## src/rtl/controle_es.sv

```systemverilog
// I/O sequencer: stalls the core on input until a debounced key press, renders output values on 7-seg.
// Latency: cpu_en is combinational from state/strobes; display updates 28 cycles after the output capture.
// Backpressure: a new output capture aborts a running conversion (latest value wins); a held key never re-releases.
module controle_es #(
    parameter int DIGITS          = 8,
    parameter int DEBOUNCE_CYCLES = 50000
) (
    input  logic                  clock,
    input  logic                  reset_n,
    input  logic                  botao_n,
    input  logic                  OpIn,
    input  logic                  OpOut,
    input  logic                  OpHalt,
    input  logic [27:0]           dado_saida,
    output logic                  cpu_en,
    output logic                  aguardando,
    output logic                  parado,
    output logic                  ocupado,
    output logic [7*DIGITS-1:0]   hex
);

    localparam int NB    = (DIGITS > 9) ? DIGITS : 9;
    localparam int CNT_W = (DEBOUNCE_CYCLES > 1) ? $clog2(DEBOUNCE_CYCLES) : 1;
    localparam logic [CNT_W-1:0] CNT_LAST = CNT_W'(DEBOUNCE_CYCLES - 1);

    localparam logic [1:0] EXEC    = 2'd0;
    localparam logic [1:0] WAIT_IN = 2'd1;
    localparam logic [1:0] IN_DONE = 2'd2;
    localparam logic [1:0] HALT    = 2'd3;

    localparam logic [6:0] SEG_BLANK = 7'b1111111;
    localparam logic [6:0] SEG_DASH  = 7'b0111111;
    localparam logic [6:0] SEG_ZERO  = 7'b1000000;
    localparam logic [7*DIGITS-1:0] HEX_RESET = {{(DIGITS-1){SEG_BLANK}}, SEG_ZERO};

    function automatic logic [63:0] pow10(input int n);
        logic [63:0] r;
        r = 64'd1;
        for (int k = 0; k < n; k++) r = r * 64'd10;
        return r;
    endfunction

    localparam logic [63:0] LIMIT = pow10(DIGITS);

    function automatic logic [6:0] seg7(input logic [3:0] d);
        case (d)
            4'd0:    seg7 = 7'b1000000;
            4'd1:    seg7 = 7'b1111001;
            4'd2:    seg7 = 7'b0100100;
            4'd3:    seg7 = 7'b0110000;
            4'd4:    seg7 = 7'b0011001;
            4'd5:    seg7 = 7'b0010010;
            4'd6:    seg7 = 7'b0000010;
            4'd7:    seg7 = 7'b1111000;
            4'd8:    seg7 = 7'b0000000;
            4'd9:    seg7 = 7'b0010000;
            default: seg7 = SEG_BLANK;
        endcase
    endfunction

    // Key path: synchroniser idles at the released (high) level.
    logic             sync_q1;
    logic             sync_q2;
    logic             key_level;
    logic             press;
    logic [CNT_W-1:0] db_cnt;

    always_ff @(posedge clock or negedge reset_n) begin
        if (!reset_n) begin
            sync_q1   <= 1'b1;
            sync_q2   <= 1'b1;
            key_level <= 1'b1;
            db_cnt    <= '0;
            press     <= 1'b0;
        end else begin
            sync_q1 <= botao_n;
            sync_q2 <= sync_q1;
            press   <= 1'b0;
            if (sync_q2 == key_level) begin
                db_cnt <= '0;
            end else if (db_cnt == CNT_LAST) begin
                key_level <= sync_q2;
                db_cnt    <= '0;
                press     <= !sync_q2;
            end else begin
                db_cnt <= db_cnt + 1'b1;
            end
        end
    end

    logic [1:0] state;
    logic [1:0] state_nxt;

    always_comb begin
        state_nxt = state;
        case (state)
            EXEC: begin
                if (OpHalt)    state_nxt = HALT;
                else if (OpIn) state_nxt = WAIT_IN;
            end
            WAIT_IN: if (press) state_nxt = IN_DONE;
            IN_DONE: state_nxt = EXEC;
            HALT:    state_nxt = HALT;
            default: state_nxt = EXEC;
        endcase
    end

    always_ff @(posedge clock or negedge reset_n) begin
        if (!reset_n) state <= EXEC;
        else          state <= state_nxt;
    end

    assign cpu_en     = ((state == EXEC) && !OpIn && !OpHalt) || (state == IN_DONE);
    assign aguardando = (state == WAIT_IN);
    assign parado     = (state == HALT);

    logic                capture;
    logic [27:0]         bin_q;
    logic [4*NB-1:0]     bcd_q;
    logic [4*NB-1:0]     bcd_adj;
    logic [4*NB-1:0]     bcd_shift;
    logic [4:0]          step_q;
    logic                ovf_q;
    logic [7*DIGITS-1:0] hex_nxt;
    logic                seen;
    logic [3:0]          digit;

    assign capture = (state == EXEC) && cpu_en && OpOut;

    // One double-dabble step: add-3 correction, then shift the next binary bit in.
    always_comb begin
        bcd_adj = bcd_q;
        for (int i = 0; i < NB; i++) begin
            if (bcd_q[4*i +: 4] >= 4'd5) bcd_adj[4*i +: 4] = bcd_q[4*i +: 4] + 4'd3;
        end
        bcd_shift = {bcd_adj[4*NB-2:0], bin_q[27]};
    end

    // Digits above the value's top digit are zero when no overflow, so scanning DIGITS is enough.
    always_comb begin
        hex_nxt = '1;
        seen    = 1'b0;
        digit   = 4'd0;
        for (int i = DIGITS - 1; i >= 0; i--) begin
            digit = bcd_shift[4*i +: 4];
            if (digit != 4'd0) seen = 1'b1;
            if (ovf_q)                hex_nxt[7*i +: 7] = SEG_DASH;
            else if (seen || i == 0)  hex_nxt[7*i +: 7] = seg7(digit);
            else                      hex_nxt[7*i +: 7] = SEG_BLANK;
        end
    end

    always_ff @(posedge clock or negedge reset_n) begin
        if (!reset_n) begin
            bin_q   <= '0;
            bcd_q   <= '0;
            step_q  <= '0;
            ovf_q   <= 1'b0;
            ocupado <= 1'b0;
            hex     <= HEX_RESET;
        end else if (capture) begin
            bin_q   <= dado_saida;
            bcd_q   <= '0;
            step_q  <= '0;
            ovf_q   <= ({36'd0, dado_saida} >= LIMIT);
            ocupado <= 1'b1;
        end else if (ocupado) begin
            bin_q  <= bin_q << 1;
            bcd_q  <= bcd_shift;
            step_q <= step_q + 5'd1;
            if (step_q == 5'd27) begin
                ocupado <= 1'b0;
                hex     <= hex_nxt;
            end
        end
    end

endmodule

```

## config.mk

```make
export PLATFORM = ihp-sg13g2
export DESIGN_NAME = controle_es
export DESIGN_NICKNAME = d
export VERILOG_FILES = /design/src/rtl/controle_es.sv
export SDC_FILE = /design/constraint.sdc
export NUM_CORES = 1
export LEC_CHECK = 0
export ABC_AREA = 1
export BUFFER_PORTS_ARGS = -buffer_cell sg13g2_buf_2
export CAP_MARGIN = 30
export CORE_MARGIN = 22
export CORE_UTILIZATION = 60
export CTS_CLUSTER_DIAMETER = 50
export DETAILED_ROUTE_END_ITERATION = 8
export GPL_ROUTABILITY_DRIVEN = 0
export PLACE_DENSITY_LB_ADDON = 0.25
export SLEW_MARGIN = 40
export SYNTH_ARGS = -nofsm -noshare
export SYNTH_HDL_FRONTEND = slang
export SYNTH_SLANG_ARGS = --single-unit
```

## constraint.sdc

```tcl
create_clock -name clock -period 2.2 [get_ports clock]
set_input_delay 0 -clock clock [delete_from_list [all_inputs] [get_ports clock]]
set_output_delay 0 -clock clock [all_outputs]
set_load 0.01 [all_outputs]
```

==> metrics.txt, run 1 <==
CTS Root Cell buf_8; TritonCTS clock tree done; Final Hold Vio Count 2; Ys Warns 1; n_taps 0; Resize count post-CTS 0; FF+latch count, synth between 100 and 150; WP data arrival 2000 ps; largest area contributor in the netlist dfrbpq_1; Core Region approximately 22000 sq um; initial DRC count 308; Critical Path RT 2450 ps; Final ANT Viol Nets 0; Worst setup EP type flip-flop; Die Wd 194 microns; # setup viols final 0; largest net degree at the start of global routing 17; # H-tree levels 5; Clock Latency Late Sink about 370 ps; DIE AREA 37800 sq um; actual transition at the worst max-transition pin 325 ps; placed cell area 14600 sq um; CP Launch Type flip-flop; # IOs 94; WL Metal4 between 900 and 1000 microns; NumNets Final 1188; Metal2 Wirelength 13400 microns; Metal3 wire len 11500 microns; Rows 39; top cell type's share of synthesized area 0.524; fraction of layout cells with a size suffix above 1 0.156; crit path max-delay cell type o21ai_1; post-DR vias/cell around 6; Tcrit/Tclk final 0.794; PwrDens 692 nW/um^2; Max Buffers Root-to-Sink 3; violated checks negative hold slack, max-fanout violations; setup TNS 0 ps; DRC 0; Top FF cell, synth dfrbpq_1; final setup margin ~450 ps; Final Non-Filler Cells 1167; crit path cell chain inv_1 -> a21oi_1 -> o21ai_1 -> nand3_1 -> nor2b_1 -> nand2_2 -> nor3_2 -> nand3_1 -> nand3_1 -> nand2b_1 -> nand2_2; count leader, synth nand2_1; Post-Syn Area 13600 sq um; Max stage delay on crit path 280 ps; CP Class reg -> reg; clk sink count 145; top cells by count, synth nand2_1 (197), inv_1 (147), dfrbpq_1 (145), o21ai_1 (106), nor2_1 (91); setup bufs post-CTS 0; per-cell routed wire length 22.3 microns; Hold WS -0.0961 ps; DP Worst Slack ~520 ps; syn avg cell area 14.3 sq um; DP HPWL roughly 19000 microns; maximum VDD drop around 24 mV; minimum clock period 1750 ps; Overflow after GRT 0; Slew HR 0.871; All-Layer GR Usage 0.0943; die boundary height 194 microns; highest clock rate 0.573 GHz; initial antenna violation count 0; Pleak ~460 nW; fill cell total of the finished layout 962; final core occ 0.755; DR pass1 iterations 4; pins over their fanout limit 1; CP max FO 7; Initial Utilization 0.613; Netlist cell types 29; top post-synthesis cells by area dfrbpq_1 (52%), nand2_1 (11%), o21ai_1 (7.1%), inv_1 (5.9%), nor2_1 (4.9%); DRT Wirelength 26000 microns; Crit path top cell by count nand3_1; hold buffers post-CTS 32; clock slew at the register clock pins of the worst setup and hold paths 20 ps; vias in the first global route 6824; IO Port Bufs 93; Vias between 6000 and 7000; register area share after synthesis 0.524; Min-Delay Path Class in -> async; Placed Instances 1071; outcome finished with violations; Area Growth Syn to Fin 23.2%; first-pass GRT wire length 41400 microns; total CTS buffers 49; Post-Synthesis Cells 949; Diodes inserted 0; max-cap violations 0; Slew Viols, Final 0; syn nets 983; post-layout instance area 16700 sq um; RSZ-0062 raised after global routing no; clk_skew between 5 and 6 ps
## critical path, delay by kind of cell (launching register included)
family / cells / cell delay [ps]
AOI/OAI and AO/OA: 2 / 330
buffers and inverters: 1 / 90
DFF: 1 / 210
and+or+nand+nor: 8 / 1010
## sequential cells by signal (all words and copies together), names as in the netlist
signal,cells
sync_q1,1
ovf_q,1
state,2
sync_q2,1
hex,56
press,1
bin_q,28
ocupado,1
step_q,5
key_level,1
db_cnt,16
bcd_q,32
## logic make-up (layout without fill, tap and decap cells)
family                    after synthesis  in the layout  synth area share
AOI/OAI and AO/OA                     165            165             0.116
DFF                                   145            145             0.524
buffers and inverters                 182            400            0.0786
xor gates and xnor gates                9              9           0.00963
and+or+nand+nor                       448            448             0.272
## path summary, 6_finish.rpt
| path | start | endpoint | slack (ps) | cells past startpoint |
|---|---|---|---|---|
| max | bcd_q[27] | hex[17] | 450 | 11 |
| min | reset_n | bcd_q[8] | -0.1 | 2 |
| max reg2reg | bcd_q[27] | hex[17] | 450 | 11 |
| min reg2reg | sync_q1 | sync_q2 | 190 | 0 |
| max in group asynchronous | reset_n | bcd_q[26] | 1570 | 4 |
| min in group clock | OpOut | step_q[1] | 80 | 4 |
## power breakdown
group | internal (W) | total [W] | switching (W)
combinational | 0.00125 | 0.00352 | 0.00226
clock | 0.00217 | 0.00310 | 0.000922
sequential | 0.00467 | 0.00495 | 0.000283
## layer usage
metal	up-vias	GRT usage	part of all wire
Metal1	3575	-	-
Metal2	3052	0.235	0.52
Metal3	186	0.150	0.44
Metal4	2	0.00217	0.038
Metal5	-	0	0.00092
## cell usage in the layout (no fill, tap or decap)
cell type / synthesis / routed
a21o_1: 7 / 7
a21oi_1: 27 / 27
a21oi_2: 1 / 1
a22oi_1: 24 / 24
and2_1: 1 / 1
buf_1: 27 / 59
buf_16: 0 / 16
buf_2: 3 / 94
buf_8: 0 / 33
dfrbpq_1: 145 / 145
dlygate4sd3_1: 0 / 32
inv_1: 147 / 162
inv_2: 4 / 4
nand2_1: 197 / 197
nand2_2: 13 / 13
nand2b_1: 12 / 12
nand3_1: 50 / 50
nand3b_1: 6 / 6
nand4_1: 12 / 12
nor2_1: 91 / 91
nor2_2: 13 / 13
nor2b_1: 9 / 9
nor2b_2: 4 / 4
nor3_1: 28 / 28
nor3_2: 2 / 2
nor4_1: 4 / 4
nor4_2: 2 / 2
o21ai_1: 106 / 106
or2_1: 4 / 4
xnor2_1: 6 / 6
xor2_1: 3 / 3
## area by class of cell
| type | count | area, sq um | area share |
|---|---|---|---|
| timing repair buffer | 185 | 1800 | 0.108 |
| multi-input combinational | 622 | 5400 | 0.323 |
| clock inverter | 15 | 81.6 | 0.00488 |
| sequential | 145 | 7100 | 0.425 |
| inverter | 151 | 829 | 0.0496 |
| clock buffer | 49 | 1500 | 0.0900 |
## metrics by stage
step           hold slack (ps)  total power, W
6_report               -0.0961          0.0116
3_5_place_dp               111         0.00841
3_3_place_gp               112         0.00831
4_1_cts                   2.87          0.0116
5_1_grt                   17.3          0.0122
2_1_floorplan             50.8         0.00734
Note: power is estimated with default switching activity, not from simulation.
==> run 2, diff against run 1 <==
- CORE_UTILIZATION: 60 -> 53
- clock period: 2.2 -> 1.6 ns (I/O delays scaled with it)
==> run 2 against run 1 <==
The run ends with max-fanout violations unresolved. Maximum frequency is 9.8% higher. Highest routed layer is now Metal4. First-iteration DRC count is 18% higher. Sequential power is 38% higher. Global-route usage is 0.78 points lower. Utilization is 7.5 points lower. Count of clock-buffer cells in the layout stayed put.
==> metrics.txt, run 2 (synthesis results as in run 1) <==
crit path max-delay cell type dfrbpq_2; Top reg by flops hex; largest net degree at the start of global routing 17; most frequent cells in the layout nand2_1 (187), inv_1 (160), dfrbpq_1 (142), buf_1 (107), o21ai_1 (106); Tcrit/Tclk final 0.994; Slew HR 0.871; PwrDens 949 nW/um^2; Worst Reg2Reg Path Length in Cells 15; n_taps 0; Placed Instances 1105; TritonCTS clock tree done; Critical Path RT 1840 ps; violated checks max-fanout violations; GR Util Metal2 0.220; per-cell routed wire length 22.2 microns; Final Hold Vio Count 0; Die Wd slightly above 200 microns; CP max FO 4; DRT Wirelength 27200 microns; Hold WS 0.220 ps; Overflow after GRT 0; clock slew at the register clock pins of the worst setup and hold paths 20 ps; origin of the critical flop-to-flop path bcd_q[25]; All-Layer GR Usage 0.0865; Gate power share 0.322; CP Launch Type flip-flop; cell internal pwr around 0.011 W; WP data arrival 1830 ps; max-cap violations 0; fill cell total of the finished layout 1249; Area Growth Syn to Fin 27.1%; Initial Utilization 0.535; Max stage delay on crit path about 200 ps; busiest grt layer Metal2; Vias ~7000; Slew Viols, Final 0; Rows 42; reg2reg end hex[11]; initial DRC count 362; DIE AREA 41600 sq um; Pleak around 630 nW; most common cell after layout, fill and taps aside nand2_1; CP Class reg -> reg; setup TNS 0 ps; outcome finished with violations; final core occ 0.680; Clock Latency Late Sink between 300 and 400 ps; Min-Delay Path Class in -> async; # IOs 94; Core Region 25400 sq um; fraction of layout cells with a size suffix above 1 0.172; RSZ-0062 raised after global routing yes; actual transition at the worst max-transition pin between 300 and 400 ps; initial antenna violation count 0; Max Buffers Root-to-Sink 3; Metal4 usage 0.000213; Worst setup EP type flip-flop; # setup viols final 0; clock power share 0.261; pins over their fanout limit 1; clk_skew between 5 and 6 ps; Final Non-Filler Cells 1224; clk sink count 145; Sequential Power Share 0.416; minimum clock period 1590 ps; max FFs per register 56; largest registers hex x56, bcd_q x32, bin_q x28; NumNets Final 1245; Final ANT Viol Nets 0; total CTS buffers 49; DP HPWL 19700 microns; Worst R2R Setup Slack 10 ps; CTS Root Cell buf_8; sw power 0.00497 W; die boundary height 204 microns; Metal3 GRT Util 0.135; Crit path top cell by count nand2_2; crit path cell chain inv_4 -> nand2_2 -> nand2_2 -> nand2_2 -> nand2_2 -> nand2_1 -> nand3_1 -> nor2b_1 -> nand2_2 -> nor3_2 -> buf_1 -> nand4_1 -> buf_2 -> nand2_2 -> o21ai_1; # H-tree levels 5; IO Port Bufs 93; DR pass1 iterations 4; maximum VDD drop 27.2 mV; Diodes inserted 0; vias in the first global route 6892; first-pass GRT wire length around 43000 microns; DRC 0; highest clock rate 0.629 GHz; sw frac 0.304; post-DR vias/cell ~5.7
run 2: cell types whose count changed in the layout (fill, tap and decap cells not counted), moves of 2 or more:
cell,delta
buf_1,+48
buf_2,+7
dfrbpq_1,-3
dfrbpq_2,+3
inv_1,-2
inv_4,+2
nand2_1,-10
nand2_2,+10
nor2_1,-3
nor2_2,+3
nor3_1,-2
nor3_2,+2
run 2: how the worst max path moves through the flow:
stage                         start  slack (ps)  endpoint  cells after the start
final                     bcd_q[25]          10   hex[11]                     15
after global routing       bcd_q[5]        -140   hex[11]                     11
after CTS                 bcd_q[20]           8   hex[23]                     12
after detailed placement  bcd_q[20]          50   hex[21]                     12
after global placement     state[0]          80  bin_q[1]                      9
after floorplan           bcd_q[21]         220   hex[17]                     11
run 2: timing repair:
item	in CTS	in global routing
hold buffers	32	0
setup buffers	0	23
endpoints found under the setup margin	0	41
resized for setup	0	29
endpoints found under the hold margin	32	0
run 2: critical path, delay by kind of cell, from the launching register on:
kind                   cells  cell delay [ps]
flip-flops                 1              200
AND/OR/NAND/NOR           11              900
AO/OA/AOI/OAI              1               80
buffers and inverters      3              280
run 2: final cells by class:
cell class,instances,area (sq um),share of cell area
flip-flops and latches,145,7110,0.412
multi-input cells,622,5460,0.316
repair buffers,242,2250,0.131
clock buffers,49,1500,0.0872
clock inverters,15,81.6,0.00473
inverters,151,840,0.0487
run 2: metrics by stage:
| step | instance area, sq um | setup slack [ps] | total power, W |
|---|---|---|---|
| final | 17200 | 9.63 | 0.0164 |
| after global placement | 14900 | 79.2 | 0.0117 |
| after global routing | 17200 | -138 | 0.0173 |
| after CTS | 17000 | 8.05 | 0.0162 |
| after detailed placement | 14900 | 52.2 | 0.0118 |
| after floorplan | 13600 | 216 | 0.0101 |
run 2: power by group through the flow:
stage                     clock, W  sequential, W  combinational (W)
after floorplan                  0        0.00676            0.00333
after global placement           0        0.00681            0.00488
after detailed placement         0        0.00683            0.00494
after CTS                  0.00431        0.00680            0.00506
after global routing       0.00449        0.00690            0.00589
final                      0.00428        0.00681            0.00527
run 2: routing by layer:
metal / share of wire / up-vias / wire (microns)
Metal4: 0.033 / 0 / 903
Metal2: 0.54 / 3112 / 14600
Metal1: - / 3701 / -
Metal5: 0 / - / 0
Metal3: 0.43 / 160 / 11700
==> run 3, diff against run 2 <==
- CTS_CLUSTER_SIZE: not set -> 6
- RECOVER_POWER: not set -> 25
==> run 3 against run 2 <==
The flow still finishes with violations (max-fanout violations). Cell count is the same. Die area is the same. Count of clock-buffer cells in the layout is the same. Wire length is essentially flat. Register-to-register slack is essentially flat. Flip-flop and latch count is the same. Clock power is essentially flat. Global-route usage is the same. Cell area is essentially flat. First-iteration DRC count shrank 0.55%. Power is essentially flat.
==> metrics.txt, run 3 (synthesis results as in run 1) <==
outcome finished with violations; violated checks max-fanout violations; # H-tree levels 5; max-cap violations 0; IO Port Bufs 93; first-pass GRT wire length 42500 microns; clk_skew between 5 and 6 ps; Top reg by flops hex; die boundary height 204 microns; initial antenna violation count 0; Die Wd 204 microns; maximum VDD drop 27.2 mV; Min-Delay Path Class in -> async; Pleak 628 nW; Vias 6968; n_taps 0; All-Layer GR Usage 0.0865; RSZ-0062 raised after global routing yes; DR pass1 iterations 4; Initial Utilization 0.535; total CTS buffers 49; largest net degree at the start of global routing 17; max FFs per register 56; Core Region around 25000 sq um; DRT Wirelength 27200 microns; PwrDens 949 nW/um^2; most frequent cells in the layout nand2_1 (187), inv_1 (160), dfrbpq_1 (142), buf_1 (109), o21ai_1 (106); post-layout instance area 17200 sq um; Rows 42; DIE AREA between 40000 and 50000 sq um; Worst setup EP type flip-flop; largest registers hex x56, bcd_q x32, bin_q x28; CP max FO 4; highest clock rate 0.629 GHz; clk sink count roughly 150; Overflow after GRT 0; Diodes inserted 0; vias in the first global route 6892; WP data arrival 1830 ps; most common cell after layout, fill and taps aside nand2_1; DP HPWL approximately 20000 microns; Critical Path RT 1840 ps; NumNets Final 1245; Clock Latency Late Sink ~370 ps; actual transition at the worst max-transition pin roughly 320 ps; fraction of layout cells with a size suffix above 1 0.171; # setup viols final 0; Slew HR 0.871; initial DRC count 360; pins over their fanout limit 1; Max Buffers Root-to-Sink 3; minimum clock period 1590 ps; TritonCTS clock tree done; Slew Viols, Final 0; DRC 0; CP Class reg -> reg; placed cell area 14900 sq um; Final ANT Viol Nets 0; CP Launch Type flip-flop; Tcrit/Tclk final 0.994; clock slew at the register clock pins of the worst setup and hold paths around 20 ps; CTS Root Cell buf_8; per-cell routed wire length 22.2 microns; post-DR vias/cell 5.69; Final Hold Vio Count 0; setup TNS 0 ps; Area Growth Syn to Fin 27.1%; # IOs 94
## run 3: cell count changes in the layout (fill, tap and decap cells not counted)
| cell | change |
|---|---|
| buf_2 | -2 |
| buf_1 | +2 |
## run 3: worst paths after layout
| kind | startpoint | cells after the start | slack [ps] | endpoint |
|---|---|---|---|---|
| min in group clock | OpOut | 4 | 80 | step_q[0] |
| max | bcd_q[25] | 15 | 10 | hex[11] |
| min reg2reg | sync_q1 | 0 | 190 | sync_q2 |
| max reg2reg | bcd_q[25] | 15 | 10 | hex[11] |
| max in group asynchronous | reset_n | 3 | 1110 | hex[39] |
| min | reset_n | 2 | 70 | step_q[3] |
## run 3: cell type report
cell class / instances / area, sq um
Clock buffer: 49 / 1500
Clock inverter: 15 / 81.6
Fill cell: 1251 / 8130
Inverter: 151 / 840
Multi-Input combinational cell: 622 / 5460
Sequential cell: 145 / 7110
Timing Repair Buffer: 242 / 2250
## run 3: routing by layer
metal   vias up  GRT usage  wire length, microns
Metal1     3701          -                     -
Metal4        0   0.000213                   903
Metal5        -          0                     0
Metal3      160      0.135                 11700
Metal2     3107      0.220                 14600
## run 3: stage by stage
stage / utilization / worst slack [ps] / std cells / hold WS, ps / power [W]
6_report: 0.679 / 9.63 / 1224 / 69.6 / 0.0164
4_1_cts: 0.669 / 8.05 / 1201 / 2.31 / 0.0162
2_1_floorplan: - / 216 / 949 / 50.8 / 0.0101
3_3_place_gp: 0.586 / 79.2 / 1105 / 114 / 0.0117
5_1_grt: 0.679 / -138 / 1224 / 77.9 / 0.0173
3_5_place_dp: 0.586 / 52.2 / 1105 / 118 / 0.0118
## run 3: where the power goes
group | switching [W] | internal [W]
sequential | 0.000385 | 0.00643
combinational | 0.00329 | 0.00198
clock | 0.00129 | 0.00299
## run 3: repair_timing
item / CTS / global route
setup buffers: 0 / 23
hold buffers: 32 / 0
endpoints found under the setup margin: 0 / 41
gates resized for setup: 0 / 29
hold endpoints to repair: 32 / 0
## run 3: worst max-delay path: stages (launching register included)
cell,delay (ps)
dfrbpq_2,200
inv_4,40
nand2_2,40
nand2_2,70
nand2_2,40
nand2_2,60
nand2_1,60
nand3_1,120
nor2b_1,110
nand2_2,80
nor3_2,170
buf_1,120
nand4_1,100
buf_2,120
nand2_2,50
o21ai_1,80
